$ cat config.mk
export PLATFORM = asap7
export DESIGN_NAME = spi_slave_top
export DESIGN_NICKNAME = d
export VERILOG_FILES = /design/src/rtl/spi_slave_top.sv
export SDC_FILE = /design/constraint.sdc
export NUM_CORES = 1
export LEC_CHECK = 0
export BUFFER_PORTS_ARGS = -buffer_cell BUFx2_ASAP7_75t_R
export CAP_MARGIN = 20
export CORE_ASPECT_RATIO = 1.75
export CORE_UTILIZATION = 50
export CORNER = TC
export DETAILED_ROUTE_END_ITERATION = 12
export PLACE_DENSITY = 0.82
export SLEW_MARGIN = 20
export SYNTH_ARGS = -nofsm -noshare
export SYNTH_HDL_FRONTEND = slang
export SYNTH_SLANG_ARGS = --single-unit
$ cat constraint.sdc
# times in ps, capacitances in fF
create_clock -name clk_i -period 360 [get_ports clk_i]
set_input_delay 18 -clock clk_i [delete_from_list [all_inputs] [get_ports clk_i]]
set_output_delay 18 -clock clk_i [all_outputs]
set_load 1 [all_outputs]
$ cat src/rtl/spi_slave_top.sv
// SPI slave with a 4-register bus window and byte-wide TX/RX FIFOs.
// The bus has no write strobe: each access returns the register's value from before the access and applies bus_din_i in the same cycle.
module spi_slave_top #(
  parameter logic [31:0] BASE_ADDR = 32'h2002_0000,
  parameter int unsigned FIFO_W    = 3
) (
  input  logic        clk_i,
  input  logic        rstn_i,
  input  logic        bus_enable_i,
  input  logic [31:0] bus_addr_i,
  input  logic [31:0] bus_din_i,
  output logic [31:0] bus_dout_o,
  output logic        bus_ready_o,
  input  logic        spi_cs_i,
  input  logic        spi_sclk_i,
  input  logic        spi_mosi_i,
  output logic        spi_miso_o
);

  typedef enum logic [1:0] {S_IDLE, S_LOAD, S_SHIFT, S_DONE} state_e;

  localparam int unsigned     DEPTH    = 1 << FIFO_W;
  localparam logic [FIFO_W:0] FULL_CNT = (FIFO_W + 1)'(DEPTH);

  state_e state_q, state_d;
  logic        ctrl_en_q, ctrl_cpha_q, ctrl_cpol_q;
  logic        rx_ovr_q, tx_und_q;
  logic [31:0] dout_q;
  logic        ready_q;
  logic [2:0]  cs_sync_q, sclk_sync_q;
  logic [1:0]  mosi_sync_q;
  logic [2:0]  bit_cnt_q;
  logic [7:0]  rx_sr_q, tx_sr_q;
  logic        miso_q;

  logic [7:0]    tx_mem [DEPTH];
  logic [7:0]    rx_mem [DEPTH];
  logic [FIFO_W:0] tx_wr_q, tx_rd_q, rx_wr_q, rx_rd_q;

  // Bus decode
  logic [31:0] offset;
  logic        hit, acc_ctrl, acc_status, acc_rx, acc_tx, flush;
  logic [31:0] rdata;
  logic        unused_din;

  assign offset     = bus_addr_i - BASE_ADDR;
  assign hit        = bus_enable_i && (offset[31:4] == 28'd0) && (offset[1:0] == 2'd0);
  assign acc_ctrl   = hit && (offset[3:2] == 2'd0);
  assign acc_status = hit && (offset[3:2] == 2'd1);
  assign acc_rx     = hit && (offset[3:2] == 2'd2);
  assign acc_tx     = hit && (offset[3:2] == 2'd3);
  assign flush      = acc_ctrl && bus_din_i[1];
  assign unused_din = ^bus_din_i[31:8];

  // FIFO status
  logic tx_full, tx_empty, rx_full, rx_empty;
  logic tx_push, tx_pop, rx_push, rx_pop;
  logic load_tx, push_rx;
  logic [7:0] tx_head;

  assign tx_empty = (tx_wr_q == tx_rd_q);
  assign rx_empty = (rx_wr_q == rx_rd_q);
  assign tx_full  = ((tx_wr_q - tx_rd_q) == FULL_CNT);
  assign rx_full  = ((rx_wr_q - rx_rd_q) == FULL_CNT);
  assign tx_push  = acc_tx && !tx_full;
  assign tx_pop   = load_tx && !tx_empty;
  assign rx_push  = push_rx && !rx_full;
  assign rx_pop   = acc_rx && !rx_empty;
  assign tx_head  = tx_empty ? 8'hFF : tx_mem[tx_rd_q[FIFO_W-1:0]];

  // NOTE: every always_comb output gets a default first, so no path can infer a latch.
  always_comb begin
    rdata = '0;
    case (offset[3:2])
      2'd0:    rdata = {28'd0, ctrl_cpol_q, ctrl_cpha_q, 1'b0, ctrl_en_q};
      2'd1:    rdata = {26'd0, rx_ovr_q, tx_und_q, rx_empty, tx_empty, rx_full, tx_full};
      2'd2:    rdata = rx_empty ? 32'd0 : {24'd0, rx_mem[rx_rd_q[FIFO_W-1:0]]};
      default: rdata = '0;
    endcase
  end

  // NOTE: sequential state uses non-blocking assignments so all registers update from pre-edge values.
  always_ff @(posedge clk_i or negedge rstn_i) begin
    if (!rstn_i) begin
      ready_q     <= 1'b0;
      dout_q      <= '0;
      ctrl_en_q   <= 1'b0;
      ctrl_cpha_q <= 1'b0;
      ctrl_cpol_q <= 1'b0;
      rx_ovr_q    <= 1'b0;
      tx_und_q    <= 1'b0;
    end else begin
      ready_q <= hit;
      if (hit) dout_q <= rdata;
      if (acc_ctrl) begin
        ctrl_en_q   <= bus_din_i[0];
        ctrl_cpha_q <= bus_din_i[2];
        ctrl_cpol_q <= bus_din_i[3];
      end
      if (push_rx && rx_full)                 rx_ovr_q <= 1'b1;
      else if (acc_status && bus_din_i[5])    rx_ovr_q <= 1'b0;
      if (load_tx && tx_empty)                tx_und_q <= 1'b1;
      else if (acc_status && bus_din_i[4])    tx_und_q <= 1'b0;
    end
  end

  // NOTE: FIFO storage is not reset; the pointers alone decide which entries are valid.
  always_ff @(posedge clk_i) begin
    if (tx_push) tx_mem[tx_wr_q[FIFO_W-1:0]] <= bus_din_i[7:0];
    if (rx_push) rx_mem[rx_wr_q[FIFO_W-1:0]] <= rx_sr_q;
  end

  // Flush beats any same-cycle push or pop
  always_ff @(posedge clk_i or negedge rstn_i) begin
    if (!rstn_i) begin
      tx_wr_q <= '0;
      tx_rd_q <= '0;
      rx_wr_q <= '0;
      rx_rd_q <= '0;
    end else if (flush) begin
      tx_wr_q <= '0;
      tx_rd_q <= '0;
      rx_wr_q <= '0;
      rx_rd_q <= '0;
    end else begin
      if (tx_push) tx_wr_q <= tx_wr_q + 1'b1;
      if (tx_pop)  tx_rd_q <= tx_rd_q + 1'b1;
      if (rx_push) rx_wr_q <= rx_wr_q + 1'b1;
      if (rx_pop)  rx_rd_q <= rx_rd_q + 1'b1;
    end
  end

  // CS resets to "low" so a CS held low across reset never looks like a new falling edge
  always_ff @(posedge clk_i or negedge rstn_i) begin
    if (!rstn_i) begin
      cs_sync_q   <= '0;
      sclk_sync_q <= '0;
      mosi_sync_q <= '0;
    end else begin
      cs_sync_q   <= {cs_sync_q[1:0], spi_cs_i};
      sclk_sync_q <= {sclk_sync_q[1:0], spi_sclk_i};
      mosi_sync_q <= {mosi_sync_q[0], spi_mosi_i};
    end
  end

  logic cs_fall, cs_rise, sclk_rise, sclk_fall, lead_edge, trail_edge;
  logic sample_edge, shift_edge;

  assign cs_fall     = !cs_sync_q[1] &&  cs_sync_q[2];
  assign cs_rise     =  cs_sync_q[1] && !cs_sync_q[2];
  assign sclk_rise   =  sclk_sync_q[1] && !sclk_sync_q[2];
  assign sclk_fall   = !sclk_sync_q[1] &&  sclk_sync_q[2];
  assign lead_edge   = ctrl_cpol_q ? sclk_fall : sclk_rise;
  assign trail_edge  = ctrl_cpol_q ? sclk_rise : sclk_fall;
  assign sample_edge = ctrl_cpha_q ? trail_edge : lead_edge;
  assign shift_edge  = ctrl_cpha_q ? lead_edge : trail_edge;

  always_ff @(posedge clk_i or negedge rstn_i) begin
    if (!rstn_i) state_q <= S_IDLE;
    else         state_q <= state_d;
  end

  always_comb begin
    state_d = state_q;
    load_tx = 1'b0;
    push_rx = 1'b0;
    case (state_q)
      S_IDLE:  if (cs_fall && ctrl_en_q) state_d = S_LOAD;
      S_LOAD: begin
        load_tx = 1'b1;
        state_d = S_SHIFT;
      end
      S_SHIFT: if (sample_edge && bit_cnt_q == 3'd7) state_d = S_DONE;
      S_DONE: begin
        push_rx = 1'b1;
        load_tx = 1'b1;
        state_d = S_SHIFT;
      end
      default: state_d = S_IDLE;
    endcase
    if (cs_rise) begin
      state_d = S_IDLE;
      load_tx = 1'b0;
      push_rx = 1'b0;
    end
  end

  // With cpha=0 bit 7 is already on the line after a load, so the trailing edge right after a reload must not shift
  always_ff @(posedge clk_i or negedge rstn_i) begin
    if (!rstn_i) begin
      bit_cnt_q <= '0;
      rx_sr_q   <= '0;
      tx_sr_q   <= '1;
      miso_q    <= 1'b1;
    end else if (cs_rise) begin
      bit_cnt_q <= '0;
    end else if (load_tx) begin
      bit_cnt_q <= '0;
      if (ctrl_cpha_q) begin
        tx_sr_q <= tx_head;
        miso_q  <= 1'b1;
      end else begin
        tx_sr_q <= {tx_head[6:0], 1'b1};
        miso_q  <= tx_head[7];
      end
    end else if (state_q == S_SHIFT) begin
      if (sample_edge) begin
        rx_sr_q   <= {rx_sr_q[6:0], mosi_sync_q[1]};
        bit_cnt_q <= bit_cnt_q + 1'b1;
      end
      if (shift_edge && (ctrl_cpha_q || bit_cnt_q != 3'd0)) begin
        miso_q  <= tx_sr_q[7];
        tx_sr_q <= {tx_sr_q[6:0], 1'b1};
      end
    end
  end

  assign spi_miso_o  = (state_q == S_IDLE) ? 1'b1 : miso_q;
  assign bus_dout_o  = dout_q;
  assign bus_ready_o = ready_q;

endmodule

==> results of run 1 <==
report_power, final:
| group | total (mW) | switching, mW | leakage [nW] | internal (mW) |
|---|---|---|---|---|
| registers | 0.848 | 0.114 | 38.1 | 0.735 |
| clock network | 0.663 | 0.252 | 11.4 | 0.411 |
| logic | 0.493 | 0.259 | 99.5 | 0.234 |
critical path: cells and delay by family (launching register included):
family	cells	cell delay (ps)
compound gates	2	88
buf+inv	2	53
flops	1	67
simple gates	3	76
per-layer routing:
layer / track usage / wire length, um / vias up
M1: - / - / 3796
M2: 0.173 / 866 / 5477
M3: 0.247 / 1710 / 397
M4: 0.0200 / 154 / 79
M5: 0.0277 / 89 / 0
M6: 0 / 0 / 0
M7: 0 / 0 / -
cells in the final DEF (no fill, tap or decap), drive strengths merged, types with 44 or more instances in the layout:
master / n
NAND2: 173
BUF: 160
DFFASRHQN: 60
OA21: 94
DFFHQN: 128
OA211: 44
OR3: 48
TIEHI: 60
AND2: 71
AOI21: 68
INV: 99
registers in the layout, indices dropped and copies added (netlist names):
name / cells
bit_cnt_q: 3
rx_wr_q: 4
bus_ready_o: 1
ctrl_cpol_q: 1
sclk_sync_q: 3
ctrl_cpha_q: 1
bus_dout_o: 8
cs_sync_q: 3
tx_und_q: 1
rx_rd_q: 4
ctrl_en_q: 1
mosi_sync_q: 2
tx_wr_q: 4
tx_sr_q: 8
tx_mem: 64
tx_rd_q: 4
state_q: 2
rx_mem: 64
rx_ovr_q: 1
miso_q: 1
rx_sr_q: 8
cell type report:
| cell class | count | area [um2] | share of cell area |
|---|---|---|---|
| clock buffers | 24 | 6.85 | 0.0423 |
| clock inverters | 8 | 0.612 | 0.00378 |
| inverters | 91 | 3.98 | 0.0245 |
| multi-input cells | 690 | 71.0 | 0.438 |
| flip-flops and latches | 188 | 60.1 | 0.370 |
| well taps | 164 | 4.78 | 0.0295 |
| tie cells | 84 | 3.67 | 0.0227 |
| repair buffers | 136 | 11.2 | 0.0693 |
metrics by stage:
step | area, um2 | hold WS [ps] | total power [mW] | worst slack [ps]
after floorplan | 147 | -8.67 | 1.27 | 6.00
after global placement | 152 | 23.5 | 1.34 | 18.1
after detailed placement | 152 | 23.5 | 1.35 | 16.2
after CTS | 162 | 3.52 | 2.01 | 21.2
after global routing | 162 | 2.61 | 2.05 | 8.04
final | 162 | 5.76 | 2.00 | 9.90
worst max path at each step:
stage               cells after the start      startpoint            end
CTS                                     7      rx_rd_q[3]   rx_mem[6][5]
finish                                  7      rx_rd_q[1]  bus_dout_o[3]
detailed placement                      8  bus_addr_i[13]     tx_wr_q[1]
global route                            7      rx_rd_q[3]   rx_mem[6][5]
floorplan                              10      tx_wr_q[0]   tx_mem[1][6]
global placement                        8  bus_addr_i[13]      ctrl_en_q
logic make-up (layout without fill, tap and decap cells):
logic type / Yosys count / count (layout) / share of synthesized area
compound gates: 258 / 258 / 0.208
xor+xnor: 22 / 22 / 0.0246
buf+inv: 195 / 259 / 0.0857
flops: 188 / 188 / 0.419
other cells: 2 / 84 / 0.000610
simple gates: 410 / 410 / 0.263
what timing repair did:
action | 4_1_cts | 5_1_grt
endpoints found under the hold margin | 96 | 0
hold buffers | 38 | 0
setup buffers | 0 | 0
endpoints found under the setup margin | 0 | 0
==> impl_metrics.yaml, run 1 <==
route:
  postRouteAntennaNets: 0
  post_drt_wl_per_cell_um: 2.04
  drt_first_pass_iters: 3
  finalWirelength_mm: 2.82
  vias: 9749
  drt_iter0_markers: 262
  via_per_inst: 7.04
  route.detailed.drc: 0
layout:
  antennaDiodeCount: 0
  nets: 1278
  syn2layout_area_growth_pct: 13.1
  drive_gt1_frac: 0.346
  final_util: 0.575
  stdcell_count: 1385
  fillers: 1423
min_path:
  hold_path.startpoint: "spi_mosi_i"
  hp-class: "in2reg"
  holdPathEnd: "mosi_sync_q[0]"
  hold_path_depth: 5
synth:
  synth_top_area_frac: 0.260
  ys.warnings.count: 1
  synth_most_common_cell: "NAND2x1"
  synthCells: 1075
  syn_avg_cell_area_um2: 0.133
  synthDistinctLibCells: 35
  yosys-top-cells-area: "DFFHQNx1 26%, DFFASRHQNx1 16%, NAND2x1 11%, OA21x2 6.7%, AOI21x1 5.5%"
  synth_ff_type: "DFFHQNx1"
  yosysSeqAreaShare: 0.419
  synth_area_um2: 143
  ys_top_cells_by_count: "173 x NAND2x1, 128 x DFFHQNx1, 94 x OA21x2"
  synth_seq_cells: 188
  synth_area_leader_cell: "DFFHQNx1"
  synth_async_sr_flop_share: 0.319
floorplanning:
  core_um2: 282
  start_util: 0.508
  die_x_um: 14.8
  die-area_um2: 361
  top_level_ports: 104
  num_rows: 82
  fp.dieH_um: 24.4
timing:
  slew-limit-headroom: 0.403
  fin_crit_ps: 350
  finalClockSkew_ps: 8.45
  finalHoldViolCount: 0
  finalSetupViolations: 0
  timing.fmax_ghz: 2.86
  final-max-slew-violation-count: 0
  rsz0062_at_grt: "false"
  fin_crit_sh: 0.973
  worst_slew_pin_slew_ps: 191
  finalSetupTns_ps: 0
clock_network:
  cts_made_buffers: 17
  clock_latency_ps: 81
  cts_root_buf: "BUFx8"
  clock-sinks: 188
  clock_tree.buffer_depth: 2
  clk_pin_slew_ps: 14
  ctsResizeCount: 0
  htreeDepth: 4
  cts_tree: "built"
critical_path:
  path_cells: "BUFx3 -> BUFx6f -> OA211x2 -> OR3x1 -> AND3x1 -> OR3x1 -> OA21x2"
  worstPathArrival_ps: 419
  slowest_stage: "OA211x2"
  crit_type: "reg2reg"
  path_max_fanout: 65
  critPathCaptureType: "flip-flop"
  crit_path_start_kind: "flip-flop"
  r2r_setup_slack_ps: 10
  rr_endpoint: "bus_dout_o[3]"
  cp_common_cell: "OR3x1"
  reg2reg_from: "rx_rd_q[1]"
  reg2reg_depth: 7
  critical_path_required_ps: 429
  cpPeakStageDelay_ps: 70
placed_design:
  dp_hpwl_mm: 2.10
  routabilityCongestion: 0.587
  io_buffers: 55
  numPlacedInstances: 1315
global_routing:
  grt_pass1_vias: 9397
  overflow: 0
  grt_start_max_net_pins: 66
  global_route.usage.total: 0.0983
  grt_pass1_wl_mm: 4.49
status:
  outcome: "finished clean"
run:
  cap_violations: 0
pwr:
  p_leak_nw: 149
  power_density_nw_per_um2: 12400
  ir_drop_mv: 5.15
Note: power is estimated with default switching activity, not from simulation.
==> inputs of run 2 (changes only) <==
--- a/config.mk
+++ b/config.mk
@@ -5,6 +5,7 @@
 export SDC_FILE = /design/constraint.sdc
 export NUM_CORES = 1
 export LEC_CHECK = 0
+export ABC_AREA = 1
 export BUFFER_PORTS_ARGS = -buffer_cell BUFx2_ASAP7_75t_R
 export CAP_MARGIN = 20
 export CORE_ASPECT_RATIO = 1.75
==> impl_metrics.yaml, run 2 <==
timing:
  finalSetupViolations: 0
  fin_crit_sh: 0.992
  finalClockSkew_ps: 7.53
  fin_crit_ps: 357
  finalSetupTns_ps: 0
  rsz0062_at_grt: "false"
  worst_slew_pin_slew_ps: 132
  slew-limit-headroom: 0.588
  timing.fmax_ghz: 2.80
  final-max-slew-violation-count: 0
  finalHoldViolCount: 0
pwr:
  power_density_nw_per_um2: 7330
  ir_drop_mv: 4.08
  p_leak_nw: 166
  p_total_mw: 1.31
synth:
  synth_comb_area_leader: "compound AO/OA/AOI/OAI gates"
  synth_area_leader_cell: "DFFHQNx1"
  yosysSeqAreaShare: 0.381
  synth_top_area_frac: 0.237
  synthCells: 1248
  synth_most_common_cell: "INVx1"
  synth_ff_type: "DFFHQNx1"
  yosys-top-cells-area: "DFFHQNx1 24%, DFFASRHQNx1 14%, OAI21x1 14%, AO21x1 7.4%, NAND2x1 6.9%"
  synth_area_um2: 158
  ys.warnings.count: 1
  synthAdderAreaFrac: 0
  synth_compound_area_frac: 0.281
  ys_top_cells_by_count: "205 x INVx1, 190 x OAI21x1, 134 x AO21x1"
  synth_seq_cells: 188
  synthDistinctLibCells: 40
  syn_avg_cell_area_um2: 0.126
  synth_async_sr_flop_share: 0.319
  synth-xor-area-share: 0.0174
  yosys.area_share.simple: 0.214
clock_network:
  cts_tree: "built"
  clk_pin_slew_ps: 14
  cts_root_buf: "BUFx8"
  clock_tree.buffer_depth: 2
  htreeDepth: 4
  clock-sinks: 188
  clock_latency_ps: 81
  cts_made_buffers: 17
layout:
  multi_input_area_um2: 80.8
  drive_gt1_frac: 0.187
  syn2layout_area_growth_pct: 13.1
  nets: 1477
  antennaDiodeCount: 0
  fillers: 1563
  final_util: 0.573
  stdcell_count: 1592
  final_common_cell: "INVx1"
  final_cell_mix: "206 x INVx1, 190 x OAI21x1, 134 x AO21x1"
  layout.area.seq_um2: 60.1
critical_path:
  crit_buf_inv: 2
  path_cells: "XOR2x2 -> OR3x1 -> NOR2x1 -> OR3x1 -> INVx1 -> NAND3x1 -> BUFx6f -> OAI21x1 -> OAI21x1"
  slowest_stage: "DFFASRHQNx1"
  crit_path_start_kind: "flip-flop"
  critical_path_required_ps: 419
  crit_type: "reg2reg"
  r2r_setup_slack_ps: 3
  cpPeakStageDelay_ps: 64
  path_max_fanout: 39
  worstPathArrival_ps: 416
  cp_top_family: "simple AND/OR/NAND/NOR gates"
  critPathCaptureType: "flip-flop"
floorplanning:
  fp.dieH_um: 25.5
  num_rows: 86
  die-area_um2: 393
  core_um2: 311
  die_x_um: 15.4
  top_level_ports: 104
  start_util: 0.507
placed_design:
  dp_hpwl_mm: 2.36
  routabilityCongestion: 0.577
  numPlacedInstances: 1512
  io_buffers: 55
global_routing:
  global_route.usage.total: 0.0990
  grt_pass1_vias: 10233
  grt_pass1_wl_mm: 4.97
  overflow: 0
  grt_start_max_net_pins: 42
route:
  vias: 10604
  wl_m2_um: 902
  route.m4.wl_um: 186
  via_per_inst: 6.66
  postRouteAntennaNets: 0
  route.detailed.drc: 0
  drt_first_pass_iters: 4
  post_drt_wl_per_cell_um: 1.98
  finalWirelength_mm: 3.15
  drt_iter0_markers: 197
  route.m3.wl_mm: 1.93
  highest_layer: "M5"
status:
  outcome: "finished clean"
run:
  cap_violations: 0
min_path:
  hp-class: "in2reg"
## run 2: changes by cell type after synthesis, sizes merged, moves of 44 or more
| cell | change |
|---|---|
| AO21 | +123 |
| OA21 | -72 |
| OAI21 | +182 |
| INV | +119 |
| AOI21 | -44 |
| NOR2 | +87 |
| AND2 | -49 |
## run 2: area by class of cell
class,count,share of cell area
tap,172,0.0281
inverter,210,0.0519
clock inverter,6,0.00401
sequential,188,0.337
timing repair buffer,143,0.0660
tie,84,0.0206
clock buffer,26,0.0397
multi-input combinational,763,0.453
## run 2: metrics by stage
stage | worst slack, ps | hold WS [ps] | area [um2]
after floorplan | 18.5 | -8.67 | 161
final | 2.78 | 3.47 | 178
after global routing | 0.329 | 2.48 | 178
after global placement | 16.1 | 23.5 | 167
after detailed placement | 13.2 | 23.5 | 167
after CTS | 8.34 | 0.899 | 178
## run 2: where the power goes
group,total (mW),leakage (nW),internal (mW),switching [mW]
clock,0.672,11.6,0.420,0.252
sequential,0.552,37.1,0.549,0.00256
combinational,0.0832,117,0.0300,0.0531
total,1.31,166,0.999,0.308
## run 2: worst register-to-register path: stages (launching register included)
cell and delay, ps:
DFFASRHQNx1 64, XOR2x2 33, OR3x1 36, NOR2x1 19
OR3x1 32, INVx1 24, NAND3x1 28, BUFx6f 43
OAI21x1 47, OAI21x1 12
## run 2: repair_timing
item                                    CTS  global route
resized for setup                         0             1
setup buffers                             0             7
endpoints found under the setup margin    0            17
hold endpoints to repair                 66             0
hold buffers                             41             0
## run 2: cell families after synthesis
family | after synthesis
AOI/OAI and AO/OA | 408
and+or+nand+nor | 338
buffers and inverters | 295
DFF | 188
xor gates and xnor gates | 17
other | 2
## run 2: routing by layer
layer,vias up,track usage
M1,4220,-
M4,101,0.0174
M5,0,0.0312
M6,0,0
M2,5806,0.170
M3,477,0.253
M7,-,0
## run 2: path summary, 6_finish.rpt
kind                                start             end  cells after the start
min                          bus_din_i[1]      tx_wr_q[2]                      5
max in group asynchronous          rstn_i      tx_sr_q[0]                      5
max                            tx_rd_q[1]    tx_mem[5][5]                      9
min reg2reg                sclk_sync_q[0]  sclk_sync_q[1]                      1
min in group asynchronous          rstn_i    bit_cnt_q[1]                      5
max reg2reg                    tx_rd_q[1]    tx_mem[5][5]                      9
==> inputs of run 3 (changes only) <==
--- a/config.mk
+++ b/config.mk
@@ -11,8 +11,9 @@
 export CORE_ASPECT_RATIO = 1.75
 export CORE_UTILIZATION = 50
 export CORNER = TC
+export CTS_CLUSTER_SIZE = 24
 export DETAILED_ROUTE_END_ITERATION = 12
-export PLACE_DENSITY = 0.82
+export PLACE_DENSITY = 0.79
 export SLEW_MARGIN = 20
 export SYNTH_ARGS = -nofsm -noshare
 export SYNTH_HDL_FRONTEND = slang
==> constraint.sdc (replaced) <==
# times in ps, capacitances in fF
create_clock -name clk_i -period 410 [get_ports clk_i]
set_input_delay 20.5 -clock clk_i [delete_from_list [all_inputs] [get_ports clk_i]]
set_output_delay 20.5 -clock clk_i [all_outputs]
set_load 1 [all_outputs]
==> impl_metrics.yaml, run 3 (synthesis results as in run 2) <==
timing:
  fin_crit_sh: 0.938
  timing.fmax_ghz: 2.60
  worst_slew_pin_slew_ps: 159
  finalSetupTns_ps: 0
  final-max-slew-violation-count: 0
  finalSetupViolations: 0
  slew-limit-headroom: 0.504
  hold_ws_ps: 6.56
  finalClockSkew_ps: 7.97
  fin_crit_ps: 385
  rsz0062_at_grt: "false"
  finalHoldViolCount: 0
pwr:
  power_density_nw_per_um2: 6470
  p_leak_nw: 161
  ir_drop_mv: 2.89
  p_total_mw: 1.14
route:
  via_per_inst: 6.66
  finalWirelength_mm: 3.12
  vias: 10499
  post_drt_wl_per_cell_um: 1.98
  route.detailed.drc: 0
  drt_first_pass_iters: 4
  drt_iter0_markers: 294
  postRouteAntennaNets: 0
clock_network:
  clk_pin_slew_ps: 14
  clock_latency_ps: 82
  cts_root_buf: "BUFx8"
  clock-sinks: 188
  postCtsSetupBuffers: 0
  ctsResizeCount: 0
  cts_made_buffers: 17
  cts_hold_buffers: 42
  cts_tree: "built"
  clock_tree.buffer_depth: 2
  htreeDepth: 4
status:
  outcome: "finished clean"
critical_path:
  path_max_fanout: 10
  worstPathArrival_ps: 449
  path_cells: "XOR2x2 -> OR3x1 -> NOR2x1 -> OR3x1 -> INVx1 -> BUFx3 -> NAND2x2 -> NOR2x2 -> NAND2x1 -> BUFx2 -> NAND2x1"
  cpPeakStageDelay_ps: 77
  cp_top_family: "simple AND/OR/NAND/NOR gates"
  critPathCaptureType: "flip-flop"
  crit_buf_inv: 3
  crit_path_start_kind: "flip-flop"
  slowest_stage: "DFFASRHQNx1"
  critical_path_required_ps: 474
  crit_type: "reg2reg"
global_routing:
  busiest_layer: "M3"
  grtUsagem4: 0.0187
  m3_usage: 0.244
  overflow: 0
  global_route.usage.total: 0.0986
  use_m2: 0.174
  grt_pass1_vias: 10195
  grt_start_max_net_pins: 57
  grt_pass1_wl_mm: 4.94
placed_design:
  routabilityCongestion: 0.594
  dp_hpwl_mm: 2.33
  io_buffers: 55
  place_area_um2: 166
  numPlacedInstances: 1502
layout:
  final_common_cell: "INVx1"
  syn2layout_area_growth_pct: 11.6
  final_cell_mix: "205 x INVx1, 190 x OAI21x1, 134 x AO21x1"
  stdcell_count: 1576
  nets: 1461
  antennaDiodeCount: 0
  final_area_um2: 176
  drive_gt1_frac: 0.179
floorplanning:
  core_um2: 311
  top_level_ports: 104
  num_rows: 86
  die-area_um2: 393
  start_util: 0.507
  fp.dieH_um: 25.5
  die_x_um: 15.4
min_path:
  hp-class: "in2reg"
run:
  cap_violations: 0
-- run 3: worst paths after layout --
kind	startpoint	end	slack [ps]	cells after the start
max in group asynchronous	rstn_i	rx_wr_q[2]	299	7
min in group asynchronous	rstn_i	tx_sr_q[0]	15	6
worst min-delay path	bus_addr_i[3]	bus_dout_o[5]	7	4
worst max-delay path	tx_wr_q[2]	tx_mem[7][0]	25	11
worst min register to register	cs_sync_q[0]	cs_sync_q[1]	43	1
worst max register to register	tx_wr_q[2]	tx_mem[7][0]	25	11
-- run 3: worst min-delay path: cells and delay by family --
kind | cells | cell delay (ps)
AOI/OAI and AO/OA | 2 | 28
buffers and inverters | 1 | 20
and+or+nand+nor | 1 | 30
-- run 3: cell type report --
class                      count  area [um2]
tap                          172        5.02
inverter                     210        9.26
tie                           84        3.67
fill                        1664         135
timing repair buffer         127        9.87
sequential                   188        60.1
clock inverter                 6       0.569
clock buffer                  26        6.90
multi-input combinational    763        80.8
-- run 3: per-layer routing --
layer / share of wire / wire length, um
M5: 0.048 / 150
M7: 0 / 0
M2: 0.30 / 938
M6: 0 / 0
M3: 0.59 / 1860
M4: 0.057 / 178
-- run 3: through the flow --
stage | util | worst slack [ps]
after floorplan | - | 68.5
after global placement | 0.532 | 43.6
after detailed placement | 0.532 | 41.3
after CTS | 0.566 | 29.2
after global routing | 0.566 | 14.4
final | 0.566 | 25.2
-- run 3: where the power goes --
| part | leakage, nW | switching, mW | internal [mW] |
|---|---|---|---|
| sequential | 37.1 | 0.00218 | 0.482 |
| clock | 11.4 | 0.224 | 0.359 |
| combinational | 112 | 0.0466 | 0.0258 |
